## src/rtl/stream_width_upsizer_if.sv

```systemverilog
// Bundle for the width upsizer: a narrow valid/ready input stream and the
// wide packed output stream with lane keep and packet-last.
interface stream_width_upsizer_if #(
   parameter int DATA_WIDTH = 32,
   parameter int RATIO      = 4
);
   logic                          in_valid;
   logic                          in_ready;
   logic [DATA_WIDTH-1:0]         in_data;
   logic                          in_last;
   logic                          out_valid;
   logic                          out_ready;
   logic [DATA_WIDTH*RATIO-1:0]   out_data;
   logic [RATIO-1:0]              out_keep;
   logic                          out_last;

   // Environment side: feeds the narrow stream and sinks the wide one.
   modport master (
      output in_valid, in_data, in_last, out_ready,
      input  in_ready, out_valid, out_data, out_keep, out_last
   );

   // Upsizer side.
   modport slave (
      input  in_valid, in_data, in_last, out_ready,
      output in_ready, out_valid, out_data, out_keep, out_last
   );
endinterface

```

## src/rtl/stream_width_upsizer.sv

```systemverilog
// Packs RATIO narrow beats into one registered wide beat; in_last closes a
// packet early and out_keep marks which lanes of the wide beat are filled.
module stream_width_upsizer #(
   parameter int DATA_WIDTH = 32,
   parameter int RATIO      = 4
) (
   input  logic                   clk,
   input  logic                   reset,
   stream_width_upsizer_if.slave  bus
);
   localparam int OUT_W = DATA_WIDTH * RATIO;
   localparam int CNT_W = $clog2(RATIO);

   logic [OUT_W-1:0]  acc_p0;
   logic [RATIO-1:0]  keep_p0;
   logic [CNT_W-1:0]  cnt_p0;

   logic [OUT_W-1:0]  out_data_p1;
   logic [RATIO-1:0]  out_keep_p1;
   logic              out_last_p1;
   logic              vld_p1;

   logic              in_fire;
   logic              out_fire;
   logic              complete;
   logic [OUT_W-1:0]  merged_data;
   logic [RATIO-1:0]  merged_keep;

   // Zero every lane whose keep bit is clear so partial beats never leak
   // stale accumulator contents.
   function automatic logic [OUT_W-1:0] mask_lanes(
      input logic [OUT_W-1:0] data,
      input logic [RATIO-1:0] keep
   );
      logic [OUT_W-1:0] m;
      m = '0;
      for (int k = 0; k < RATIO; k++) begin
         if (keep[k]) m[k*DATA_WIDTH +: DATA_WIDTH] = data[k*DATA_WIDTH +: DATA_WIDTH];
      end
      return m;
   endfunction

   assign bus.in_ready  = ~vld_p1 | bus.out_ready;
   assign bus.out_valid = vld_p1;
   assign bus.out_data  = out_data_p1;
   assign bus.out_keep  = out_keep_p1;
   assign bus.out_last  = out_last_p1;

   assign in_fire  = bus.in_valid & bus.in_ready;
   assign out_fire = vld_p1 & bus.out_ready;
   assign complete = bus.in_last | (cnt_p0 == CNT_W'(RATIO - 1));

   always_comb begin
      merged_data = acc_p0;
      merged_keep = keep_p0;
      for (int k = 0; k < RATIO; k++) begin
         if (cnt_p0 == CNT_W'(k)) begin
            merged_data[k*DATA_WIDTH +: DATA_WIDTH] = bus.in_data;
            merged_keep[k]                          = 1'b1;
         end
      end
   end

   // p0 -> p1: accumulate narrow beats, load the wide output register on completion
   always_ff @(posedge clk) begin
      if (reset) begin
         acc_p0      <= '0;
         keep_p0     <= '0;
         cnt_p0      <= '0;
         out_data_p1 <= '0;
         out_keep_p1 <= '0;
         out_last_p1 <= 1'b0;
         vld_p1      <= 1'b0;
      end else begin
         if (out_fire) vld_p1 <= 1'b0;
         if (in_fire) begin
            if (complete) begin
               out_data_p1 <= mask_lanes(merged_data, merged_keep);
               out_keep_p1 <= merged_keep;
               out_last_p1 <= bus.in_last;
               vld_p1      <= 1'b1;
               acc_p0      <= '0;
               keep_p0     <= '0;
               cnt_p0      <= '0;
            end else begin
               acc_p0  <= merged_data;
               keep_p0 <= merged_keep;
               cnt_p0  <= cnt_p0 + CNT_W'(1);
            end
         end
      end
   end

   a_hold_stable: assert property (@(posedge clk) disable iff (reset)
      (vld_p1 && !bus.out_ready) |=> (vld_p1 && $stable(out_data_p1)
                                      && $stable(out_keep_p1) && $stable(out_last_p1)));

   a_keep_nonzero: assert property (@(posedge clk) disable iff (reset)
      vld_p1 |-> (out_keep_p1 != '0));

   // A contiguous-from-bit-0 mask plus one is a power of two (or wraps to zero).
   a_keep_contig: assert property (@(posedge clk) disable iff (reset)
      vld_p1 |-> ((out_keep_p1 & (out_keep_p1 + RATIO'(1))) == '0));

   a_cnt_range: assert property (@(posedge clk) disable iff (reset)
      cnt_p0 <= CNT_W'(RATIO - 1));
endmodule

```

## src/flat_wrapper.sv

```systemverilog
// flat-port wrapper written by rule: the top's interface ports become plain ports
module stream_width_upsizer_flat 
#(
   parameter int DATA_WIDTH = 32,
   parameter int RATIO      = 4
)
  (clk, reset, bus_in_valid, bus_in_data, bus_in_last, bus_out_ready, bus_in_ready, bus_out_valid, bus_out_data, bus_out_keep, bus_out_last);
  stream_width_upsizer_if #(.DATA_WIDTH(DATA_WIDTH), .RATIO(RATIO)) bus_i ();
  input  logic clk;
  input  logic reset;
  input wire logic [$bits(bus_i.in_valid)-1:0] bus_in_valid;
  input wire logic [$bits(bus_i.in_data)-1:0] bus_in_data;
  input wire logic [$bits(bus_i.in_last)-1:0] bus_in_last;
  input wire logic [$bits(bus_i.out_ready)-1:0] bus_out_ready;
  output wire logic [$bits(bus_i.in_ready)-1:0] bus_in_ready;
  output wire logic [$bits(bus_i.out_valid)-1:0] bus_out_valid;
  output wire logic [$bits(bus_i.out_data)-1:0] bus_out_data;
  output wire logic [$bits(bus_i.out_keep)-1:0] bus_out_keep;
  output wire logic [$bits(bus_i.out_last)-1:0] bus_out_last;
  assign bus_i.in_valid = bus_in_valid;
  assign bus_i.in_data = bus_in_data;
  assign bus_i.in_last = bus_in_last;
  assign bus_i.out_ready = bus_out_ready;
  assign bus_in_ready = bus_i.in_ready;
  assign bus_out_valid = bus_i.out_valid;
  assign bus_out_data = bus_i.out_data;
  assign bus_out_keep = bus_i.out_keep;
  assign bus_out_last = bus_i.out_last;
  stream_width_upsizer #(.DATA_WIDTH(DATA_WIDTH), .RATIO(RATIO)) u_core (.clk(clk), .reset(reset), .bus(bus_i));
endmodule
```

## config.mk

```make
export PLATFORM = ihp-sg13g2
export DESIGN_NAME = stream_width_upsizer_flat
export DESIGN_NICKNAME = d
export VERILOG_FILES = /design/src/rtl/stream_width_upsizer_if.sv /design/src/rtl/stream_width_upsizer.sv /design/src/flat_wrapper.sv
export SDC_FILE = /design/constraint.sdc
export NUM_CORES = 1
export LEC_CHECK = 0
export ABC_CLOCK_PERIOD_IN_PS = 3000
export BUFFER_PORTS_ARGS = -buffer_cell sg13g2_buf_2
export CORE_UTILIZATION = 50
export DETAILED_ROUTE_END_ITERATION = 10
export GPL_ROUTABILITY_DRIVEN = 0
export MAX_ROUTING_LAYER = Metal4
export PLACE_DENSITY_LB_ADDON = 0.05
export SETUP_SLACK_MARGIN = 0.4
export SLEW_MARGIN = 20
export SYNTH_ARGS = -nofsm -noshare
export SYNTH_HDL_FRONTEND = slang
export SYNTH_SLANG_ARGS = --single-unit
```

## constraint.sdc

```tcl
create_clock -name clk -period 3 [get_ports clk]
set_input_delay 0.9 -clock clk [delete_from_list [all_inputs] [get_ports clk]]
set_output_delay 0.9 -clock clk [all_outputs]
set_load 0.02 [all_outputs]
```

Yosys cells after proc, flatten, opt, wreduce, memory -nomap -nowiden

Cells that the tools add are included.

Reductions and logical operators: 2
Bitwise logic cells: 5
Eq/ne operators: 3
$add $sub $neg: 1
Muxes and demuxes: 18

Operators by type and width:

| cell                                                 | count |
|---|---|
| 2-to-1 mux 32 bit                                    | 8 |
| 2-to-1 mux 128 bit                                   | 1 |
| 2-to-1 mux 1 bit                                     | 7 |
| equality test 2 bit (second input constant)          | 2 |
| 2-to-1 mux 4 bit                                     | 1 |
| adder 2 x 1 -> 2 bit (second input constant)         | 1 |
| bitwise AND 1 bit                                    | 2 |
| equality test 2 x 1 -> 1 bit (second input constant) | 1 |
| zero test 2 bit                                      | 1 |
| 2-to-1 mux 2 bit                                     | 1 |
| bitwise OR 1 bit                                     | 2 |
| AND reduction 2 bit                                  | 1 |
| NOT 1 bit                                            | 1 |

Bits in registers: 268
Word-level logic and storage cells: 36
Output and inout port bits: 135
Input port bits: 37

Longest topological paths before layout

Gate-level depths: netlist of the first run.

Depth after elaboration: 4
Depth in mapped cells: 8
Mapped depth without buffers: 5

Worst setup path after synthesis of the first run

OpenSTA, ideal clock, no wires.

Path type: input port to output port
From: input port bus_out_ready
To: output port bus_in_ready
Arrival: 1,065 ps
Buffers on the path: 0
Stages: 2
Required time: 2,100 ps
Path slack: 1,035 ps
Cells stage by stage: nor2b_2 -> inv_2

Cells in the longest elaborated chain, start to end: 1

Ends and longest elaborated chain:

| what             | RTL line                   | RTL |
|---|---|---|
| from (decl)      | flat_wrapper.sv:14         | `input wire logic [$bits(bus_i.out_ready)-1:0] bus_out_ready;` |
| bitwise OR 1 bit | stream_width_upsizer.sv:43 | `assign bus.in_ready = ~vld_p1 \| bus.out_ready;` |
| to (decl)        | flat_wrapper.sv:15         | `output wire logic [$bits(bus_i.in_ready)-1:0] bus_in_ready;` |

No other way between the ends.

Worst setup path after layout of the first run

Ends and elaborated chain as after synthesis.

==> flow_summary.json, run 1 <==
{
  "maxCapViolCount": 0,
  "ys.warnings.count": 1,
  "fanout_violations": 0,
  "yosys.cell_count.top_type": "dfrbpq_1",
  "fin_skew_ps": 8.676,
  "tap_cells": 0,
  "grt-ovfl-total": 0,
  "synth_seq_area_share_pct": 54.16,
  "powerDensity_nw_per_um2": 299.7,
  "synth_xor_area_share_pct": 0.05988,
  "netlist.area_leader.share_pct": 54.16,
  "internal-power_w": 0.007284,
  "numCtsBuffers": 43,
  "worst_slew_pin_slew_ps": 566.3,
  "rsz0062_at_grt": "no",
  "maxSlewViolCount": 0,
  "synth-main-ff-cell": "dfrbpq_1",
  "cts_sinks": 268,
  "root_buffer": "buf_8",
  "firstDrtPassIters": 4,
  "nFillCells": 2481,
  "cts_hold_buf": 0,
  "fp.dieArea_um2": 65120,
  "netlist_area_um2": 24240,
  "synthSimpleGateAreaFrac_pct": 20.55,
  "grt_max_degree": 9,
  "cts_tree": "built",
  "start_util_pct": 51.18,
  "hold_class": "reg -> reg",
  "vias": 9806,
  "route.detailed.drc": 0,
  "fmax_mhz": 458.0,
  "htreeDepth": 3,
  "die_h_um": 255.2,
  "setup-tns-final_ps": 0,
  "reg2reg_depth": 8,
  "core_um2": 47370,
  "end_kind": "output port",
  "synth_mux_area_share_pct": 7.185,
  "syn_area_per_cell_um2": 18.42,
  "cts_resized": 0,
  "die_x_um": 255.2,
  "synth_comb_area_leader": "simple AND/OR/NAND/NOR gates",
  "min_period_ps": 2183,
  "cts.clk_slew.worst_paths_ps": 20,
  "critical_path_class": "in -> out",
  "routedWlPerCell_um": 26.03,
  "clock_latency_ps": 300,
  "ys_types": 32,
  "vdd_drop_max_mv": 4.276,
  "path_common_cell": "buf_2",
  "fin_nets": 1843,
  "drtAntennaViolNets": 0,
  "areaGrowthSynthToFinish_pct": 19.89,
  "synthTopCellsByCount": "268 x dfrbpq_1, 134 x nand2b_1, 131 x nand3_1",
  "p_comb_share_pct": 5.8,
  "yosysTopAreaCell": "dfrbpq_1",
  "synth-compound-area-share_pct": 9.269,
  "cp_cell_sequence": "buf_2 > nor2b_2 > inv_2 > buf_2",
  "worst_path_max_delay_cell": "buf_2",
  "synth_seq_cells": 268,
  "required_ps": 2100,
  "drt_iter0_markers": 373,
  "worst_ep_arrival_time_ps": 1280,
  "slew-limit-headroom_pct": 77.41,
  "viasPerCell": 5.415,
  "critPathMaxStageDelay_ps": 120,
  "p_leak_nw": 1301,
  "postCtsSetupBuffers": 0,
  "pwr-share-clk_pct": 37.2,
  "grt_pass1_wl_mm": 72.25,
  "synthTopCellsByArea": "dfrbpq_1 54%, mux2_1 7.2%, nand2b_1 5.0%, nand3_1 4.9%, o21ai_1 3.9%",
  "antenna_cells": 0,
  "finalCoreUtilization_pct": 61.36,
  "pwr-share-seq_pct": 57.0,
  "holdPathStages": 1,
  "post-dp-hpwl_mm": 36.95,
  "routed_wl_mm": 47.13,
  "grt_util_all_layers_pct": 12.97,
  "p_sw_w": 0.001426,
  "antenna_found_initial": 0,
  "synthesis.instances": 1316,
  "start_kind": "input pin",
  "layout-drive-gt1-share_pct": 16.57,
  "port-buffer-count": 171,
  "clockBufferDepth": 3,
  "cp_max_fo": 6,
  "switching_share_pct": 16.37,
  "std_cell_rows": 57,
  "status": "finished, final reports clean",
  "setup_viol": 0,
  "pin_count": 172,
  "grt_pass1_vias": 10750,
  "fin_crit_sh_pct": 72.78,
  "finalHoldViolCount": 0
}
==> cell families (layout without fill, tap and decap cells) <==
logic type / count (synthesis) / in the layout
compound gates: 209 / 209
mux: 96 / 96
flops: 268 / 268
buf+inv: 191 / 419
other cells: 1 / 268
xor+xnor: 1 / 1
simple gates: 550 / 550
==> cell usage in the layout (no fill, tap or decap) <==
cell / instances
dfrbpq_1: 268
tiehi: 268
buf_2: 181
buf_1: 145
nand2b_1: 134
nand3_1: 131
o21ai_1: 103
mux2_1: 96
nor2_1: 71
nor3_1: 66
nand2_1: 42
buf_16: 40
inv_1: 39
and2_1: 34
a21o_1: 32
and3_1: 32
a22oi_1: 31
a21oi_2: 31
nand2_2: 30
a21oi_1: 10
buf_8: 10
a221oi_1: 2
nor2b_1: 2
nor2_2: 2
or2_1: 2
buf_4: 2
nor2b_2: 1
inv_2: 1
and4_1: 1
nand4_1: 1
nor4_2: 1
xor2_1: 1
inv_4: 1
==> flip-flops by register name, indices dropped and copies added (netlist names) <==
signal and count:
u_core.bus.out_valid 1, u_core.cnt_p0 2, u_core.keep_p0 4, u_core.bus.out_last 1, u_core.bus.out_data 128, u_core.acc_p0 128
u_core.bus.out_keep 4
==> stage by stage <==
| step | total power, W | hold WS, ps | std cells | instance area, um^2 | setup WS (ps) |
|---|---|---|---|---|---|
| final | 0.008712 | 269.2 | 1811 | 29060 | 816.6 |
| after global routing | 0.008927 | 279.0 | 1811 | 29060 | 790.9 |
| after CTS | 0.008740 | 273.2 | 1811 | 29060 | 821.5 |
| after detailed placement | 0.005511 | 265.0 | 1761 | 27030 | 595.5 |
| after global placement | 0.005505 | 263.6 | 1761 | 27030 | 701.4 |
| after floorplan | 0.005401 | 254.5 | 1583 | 26180 | 1035 |
==> worst paths after layout <==
check	end	slack, ps	from
max reg2reg	u_core.bus.out_data[68]$_SDFFE_PP0P_	1120	u_core.cnt_p0[0]$_SDFFE_PP0P_
min reg2reg	u_core.acc_p0[122]$_SDFFE_PP0P_	270	u_core.acc_p0[122]$_SDFFE_PP0P_
min	u_core.acc_p0[122]$_SDFFE_PP0P_	270	u_core.acc_p0[122]$_SDFFE_PP0P_
max	bus_in_ready	820	bus_out_ready
==> final cells by class <==
type | instances | area [um^2] | area share [%]
flip-flops and latches | 268 | 13130 | 45.17
multi-input cells | 856 | 8987 | 30.92
repair buffers | 329 | 2747 | 9.451
clock buffers | 49 | 2027 | 6.973
tie cells | 268 | 1945 | 6.692
inverters | 40 | 219.5 | 0.7554
clock inverters | 1 | 10.89 | 0.03746
==> worst max-delay path: cells and delay by family <==
family	cells	cell delay, ps
buffers and inverters	3	280
and+or+nand+nor	1	100
==> power groups by stage <==
stage / clock network [W] / registers, W / logic (W)
6_report: 0.00324 / 0.00497 / 0.000506
5_1_grt: 0.00340 / 0.00497 / 0.000560
4_1_cts: 0.00327 / 0.00497 / 0.000506
3_5_place_dp: 0 / 0.00501 / 0.000504
3_3_place_gp: 0 / 0.00501 / 0.000499
2_1_floorplan: 0 / 0.00503 / 0.000374
==> per-layer routing <==
metal | wire (um) | track usage, %
Metal2 | 24340 | 21.76
Metal3 | 22160 | 16.08
Metal4 | 628 | 0.2124
Metal5 | 0 | -
No activity file was read; power rests on OpenSTA's default activity.
==> inputs of run 2 (changes only) <==
Settings changed: ABC_CLOCK_PERIOD_IN_PS 3000 to 1900.
Clock period 3 ns to 1.9 ns, I/O delays scaled along.
==> flow_summary.json, run 2 (synthesized netlist as in run 1, its figures left out) <==
{
  "status": "finished, final reports clean",
  "final-instance-count-excl-fill": 1848,
  "cts_tree": "built",
  "finalHoldViolCount": 0,
  "fin_crit_sh_pct": 76.45,
  "reg2reg_depth": 6,
  "core_um2": 47370,
  "worst_ep_arrival_time_ps": 880,
  "fin_skew_ps": 6.598,
  "route.detailed.drc": 0,
  "rsz0062_at_grt": "yes",
  "min_period_ps": 1453,
  "post-dp-hpwl_mm": 37.48,
  "routed_wl_mm": 47.99,
  "viasPerCell": 5.427,
  "fin_nets": 1880,
  "vdd_drop_max_mv": 15.03,
  "cts_sinks": 268,
  "p_leak_nw": 1278,
  "clockBufferDepth": 3,
  "r2r-end": "u_core.acc_p0[68]$_SDFFE_PP0P_",
  "placedCellCount": 1797,
  "hold_class": "reg -> reg",
  "start_kind": "input pin",
  "slew-limit-headroom_pct": 85.03,
  "maxCapViolCount": 0,
  "crit_buf_inv": 3,
  "cp_cell_sequence": "buf_2 > nor2b_2 > inv_2 > buf_2",
  "clock_latency_ps": 300,
  "crit_family": "buffers and inverters",
  "worst_path_max_delay_cell": "buf_2",
  "die_h_um": 255.2,
  "final_cell_mix": "268 x dfrbpq_1, 268 x tiehi, 204 x buf_2",
  "start_util_pct": 51.18,
  "fanout_violations": 0,
  "grt_pass1_vias": 10920,
  "holdPathStages": 1,
  "ff2ff_setup_slack_ps": 480,
  "maxSlewViolCount": 0,
  "required_ps": 1330,
  "antenna_found_initial": 0,
  "powerDensity_nw_per_um2": 468.1,
  "grt-ovfl-total": 0,
  "fmax_mhz": 688.4,
  "worst_slew_pin_slew_ps": 375.3,
  "critical_path_class": "in -> out",
  "antenna_cells": 0,
  "min_to": "u_core.acc_p0[112]$_SDFFE_PP0P_",
  "vias": 10030,
  "drtAntennaViolNets": 0,
  "std_cell_rows": 57,
  "areaGrowthSynthToFinish_pct": 21.49,
  "critPathMaxStageDelay_ps": 110,
  "numCtsBuffers": 43,
  "end_kind": "output port",
  "firstDrtPassIters": 5,
  "setup-tns-final_ps": 0,
  "grt_pass1_wl_mm": 73.84,
  "grt_max_degree": 9,
  "cts_hold_buf": 0,
  "cts.clk_slew.worst_paths_ps": 30,
  "pin_count": 172,
  "fp.dieArea_um2": 65120,
  "crit_start": "bus_out_ready",
  "layout-drive-gt1-share_pct": 17.97,
  "htreeDepth": 3,
  "tap_cells": 0,
  "die_x_um": 255.2,
  "grt_util_all_layers_pct": 13.29,
  "setup_viol": 0,
  "drt_iter0_markers": 439,
  "cp_max_fo": 6,
  "worstHoldStart": "u_core.acc_p0[112]$_SDFFE_PP0P_",
  "routedWlPerCell_um": 25.97,
  "root_buffer": "buf_8",
  "path_common_cell": "buf_2",
  "r2r-start": "u_core.cnt_p0[1]$_SDFFE_PP0P_",
  "port-buffer-count": 171
}
-- run 2: cell types whose count changed in the layout (fill, tap and decap cells not counted), sizes merged --
| cell | delta |
|---|---|
| buf | +37 |
-- run 2: timing repair --
| action | CTS | global route |
|---|---|---|
| gates resized for setup | 1 | 10 |
| endpoints found under the setup margin | 2 | 116 |
| setup buffers | 1 | 0 |
| pin swaps | 0 | 0 |
-- run 2: worst max path at each step --
| stage | to | slack [ps] | cells past startpoint |
|---|---|---|---|
| floorplan | u_core.acc_p0[10]$_SDFFE_PP0P_ | 510 | 6 |
| global placement | u_core.bus.out_data[43]$_SDFFE_PP0P_ | 230 | 8 |
| detailed placement | u_core.bus.out_data[43]$_SDFFE_PP0P_ | 190 | 8 |
| CTS | u_core.bus.out_data[105]$_SDFFE_PP0P_ | 430 | 7 |
| global route | u_core.bus.out_data[105]$_SDFFE_PP0P_ | 390 | 7 |
| finish | bus_in_ready | 450 | 4 |
-- run 2: final cells by class --
class	count	area, um^2
clock buffers	49	2027
clock inverters	1	10.89
fillers	2469	17920
inverters	40	219.5
multi-input cells	856	8999
flip-flops and latches	268	13130
tie cells	268	1945
repair buffers	366	3121
-- run 2: power breakdown --
group,switching [W],internal (W)
Clock,0.00172,0.00340
Combinational,0.000504,0.000326
Sequential,0.0000415,0.00780
-- run 2: routing by layer --
layer / vias up / global-route usage (%) / wire length (um)
Metal1: 5437 / - / -
Metal2: 4516 / 22.66 / 25080
Metal3: 76 / 16.38 / 22510
Metal4: 0 / 0 / 408
Metal5: - / - / 0
-- run 2: through the flow --
step | cell area [um^2] | total power [W] | setup WS [ps] | hold WS [ps] | util, %
4_1_cts | 29430 | 0.01383 | 433.1 | 273.1 | 62.13
5_1_grt | 29450 | 0.01413 | 385.9 | 281.9 | 62.18
3_3_place_gp | 27380 | 0.008713 | 228.6 | 263.7 | 57.81
2_1_floorplan | 26180 | 0.008527 | 508.3 | 254.5 | -
6_report | 29450 | 0.01378 | 447.4 | 270.3 | 62.18
3_5_place_dp | 27380 | 0.008723 | 188.4 | 266.0 | 57.81
==> inputs of run 3 (changes only) <==
Settings changed: ABC_CLOCK_PERIOD_IN_PS 1900 to 1500.
Clock period 1.9 ns to 1.5 ns, I/O delays scaled along.
==> flow_summary.json, run 3 (synthesized netlist as in run 1, its figures left out) <==
{
  "pin_count": 172,
  "powerDensity_nw_per_um2": 532.3,
  "drtAntennaViolNets": 0,
  "grt-ovfl-total": 0,
  "port-buffer-count": 171,
  "antenna_cells": 0,
  "wl_metal2_mm": 26.71,
  "layout-drive-gt1-share_pct": 32.14,
  "htreeDepth": 3,
  "worstHoldStart": "u_core.acc_p0[114]$_SDFFE_PP0P_",
  "nFillCells": 2075,
  "cp_max_fo": 2,
  "metal3_length_mm": 22.41,
  "fin_ws_ps": 284.1,
  "rsz0062_at_grt": "yes",
  "tap_cells": 0,
  "fmax_mhz": 822.4,
  "post-dp-hpwl_mm": 36.93,
  "maxCapViolCount": 0,
  "vdd_drop_max_mv": 13.87,
  "end_kind": "output port",
  "min_period_ps": 1216,
  "finalHoldViolCount": 0,
  "die_h_um": 255.2,
  "start_util_pct": 51.18,
  "firstDrtPassIters": 4,
  "cp_cell_sequence": "nor2b_2 > inv_4 > buf_8",
  "core_um2": 47370,
  "ff2ff_setup_slack_ps": 300,
  "pwr-share-seq_pct": 55.5,
  "setup_viol": 0,
  "routed_wl_mm": 49.45,
  "viasPerCell": 5.398,
  "fp.dieArea_um2": 65120,
  "wl_metal4_um": 342,
  "critPathMaxStageDelay_ps": 180,
  "final_cell_mix": "268 x tiehi, 199 x buf_8, 158 x dfrbpq_1",
  "fin_nets": 1930,
  "fanout_violations": 0,
  "worst_path_max_delay_cell": "dfrbpq_2",
  "cts_sinks": 268,
  "routedWlPerCell_um": 26.06,
  "clockBufferDepth": 3,
  "dpl_worst_slack_ps": -74.92,
  "numCtsBuffers": 43,
  "die_x_um": 255.2,
  "worst_ep_arrival_time_ps": 770,
  "p_sw_w": 0.002969,
  "clock_latency_ps": 310,
  "route.detailed.drc": 0,
  "maxSlewViolCount": 0,
  "hold_class": "reg -> reg",
  "critical_path_class": "reg -> out",
  "min_to": "u_core.acc_p0[114]$_SDFFE_PP0P_",
  "setup-tns-final_ps": 0,
  "drt_iter0_markers": 460,
  "fin_crit_sh_pct": 81.06,
  "antenna_found_initial": 0,
  "grt_util_all_layers_pct": 13.47,
  "r2r-start": "u_core.bus.out_valid$_SDFF_PP0_",
  "r2r-end": "u_core.bus.out_data[119]$_SDFFE_PP0P_",
  "cts_tree": "built",
  "p_leak_nw": 1174,
  "grt_pass1_wl_mm": 75.01,
  "fin_skew_ps": 9.141,
  "pwr-share-clk_pct": 36.1,
  "grt_max_degree": 9,
  "internal-power_w": 0.01503,
  "required_ps": 1050,
  "holdPathStages": 1,
  "p_comb_share_pct": 8.4,
  "worst_slew_pin_slew_ps": 234.1,
  "vias": 10250,
  "root_buffer": "buf_8",
  "areaGrowthSynthToFinish_pct": 39.50,
  "layout_commonest_cell": "tiehi",
  "status": "finished, final reports clean",
  "cts.clk_slew.worst_paths_ps": 30,
  "start_kind": "register",
  "grt_pass1_vias": 11090,
  "reg2reg_depth": 9,
  "slew-limit-headroom_pct": 90.66,
  "switching_share_pct": 16.49,
  "std_cell_rows": 57
}
==> run 3: cell count changes in the layout (fill, tap and decap cells not counted), sizes merged <==
cell	before	now
buf	415	465
==> run 3: worst max-delay path by stage <==
stage | start | to
2_1_floorplan | bus_in_last | u_core.acc_p0[10]$_SDFFE_PP0P_
3_3_place_gp | bus_out_ready | u_core.acc_p0[100]$_SDFFE_PP0P_
3_5_place_dp | bus_out_ready | u_core.bus.out_data[67]$_SDFFE_PP0P_
4_1_cts | u_core.bus.out_valid$_SDFF_PP0_ | bus_in_ready
5_1_grt | u_core.bus.out_valid$_SDFF_PP0_ | bus_in_ready
6_report | u_core.bus.out_valid$_SDFF_PP0_ | bus_in_ready
==> run 3: final cells by class <==
cell class / count / area [um^2] / share of cell area (%)
Tie cell: 268 / 1945 / 5.751
Inverter: 40 / 237.7 / 0.7028
Multi-Input combinational cell: 856 / 9224 / 27.28
Clock buffer: 49 / 2027 / 5.993
Timing Repair Buffer: 416 / 7045 / 20.83
Sequential cell: 268 / 13330 / 39.41
Clock inverter: 1 / 10.89 / 0.03219
==> run 3: power groups by stage <==
| stage | Combinational, W | Sequential [W] | Clock, W |
|---|---|---|---|
| 6_report | 0.00152 | 0.00999 | 0.00649 |
| 3_3_place_gp | 0.00111 | 0.0100 | 0 |
| 3_5_place_dp | 0.00112 | 0.0100 | 0 |
| 2_1_floorplan | 0.000824 | 0.0101 | 0 |
| 5_1_grt | 0.00163 | 0.0100 | 0.00682 |
| 4_1_cts | 0.00133 | 0.00995 | 0.00653 |
==> run 3: per-layer routing <==
| metal | up-vias | part of all wire [%] | GRT usage (%) |
|---|---|---|---|
| Metal5 | - | 0 | - |
| Metal4 | 0 | 0.69 | 0 |
| Metal3 | 65 | 45 | 16.64 |
| Metal2 | 4632 | 54 | 22.90 |
| Metal1 | 5549 | - | - |
==> run 3: worst max-delay path: cells and delay by family, from the launching register on <==
family	cells	cell delay, ps
DFF	1	180
buffers and inverters	2	140
and+or+nand+nor	1	140
==> run 3: through the flow <==
stage | hold WS [ps] | cells | cell area [um^2] | utilization [%] | total power, W
floorplan | 254.5 | 1583 | 26760 | - | 0.01088
global placement | 264.9 | 1811 | 28060 | 59.24 | 0.01112
detailed placement | 267.7 | 1811 | 28060 | 59.24 | 0.01113
CTS | 274.6 | 1879 | 31790 | 67.12 | 0.01781
global route | 283.7 | 1898 | 33820 | 71.40 | 0.01845
finish | 275.6 | 1898 | 33820 | 71.40 | 0.01800
==> run 3: repair_timing <==
| action | in CTS | in global routing |
|---|---|---|
| hold buffers | 0 | 0 |
| setup endpoints to repair | 284 | 357 |
| setup buffers | 18 | 19 |
| gates resized for setup | 220 | 230 |
| pin swaps | 19 | 20 |
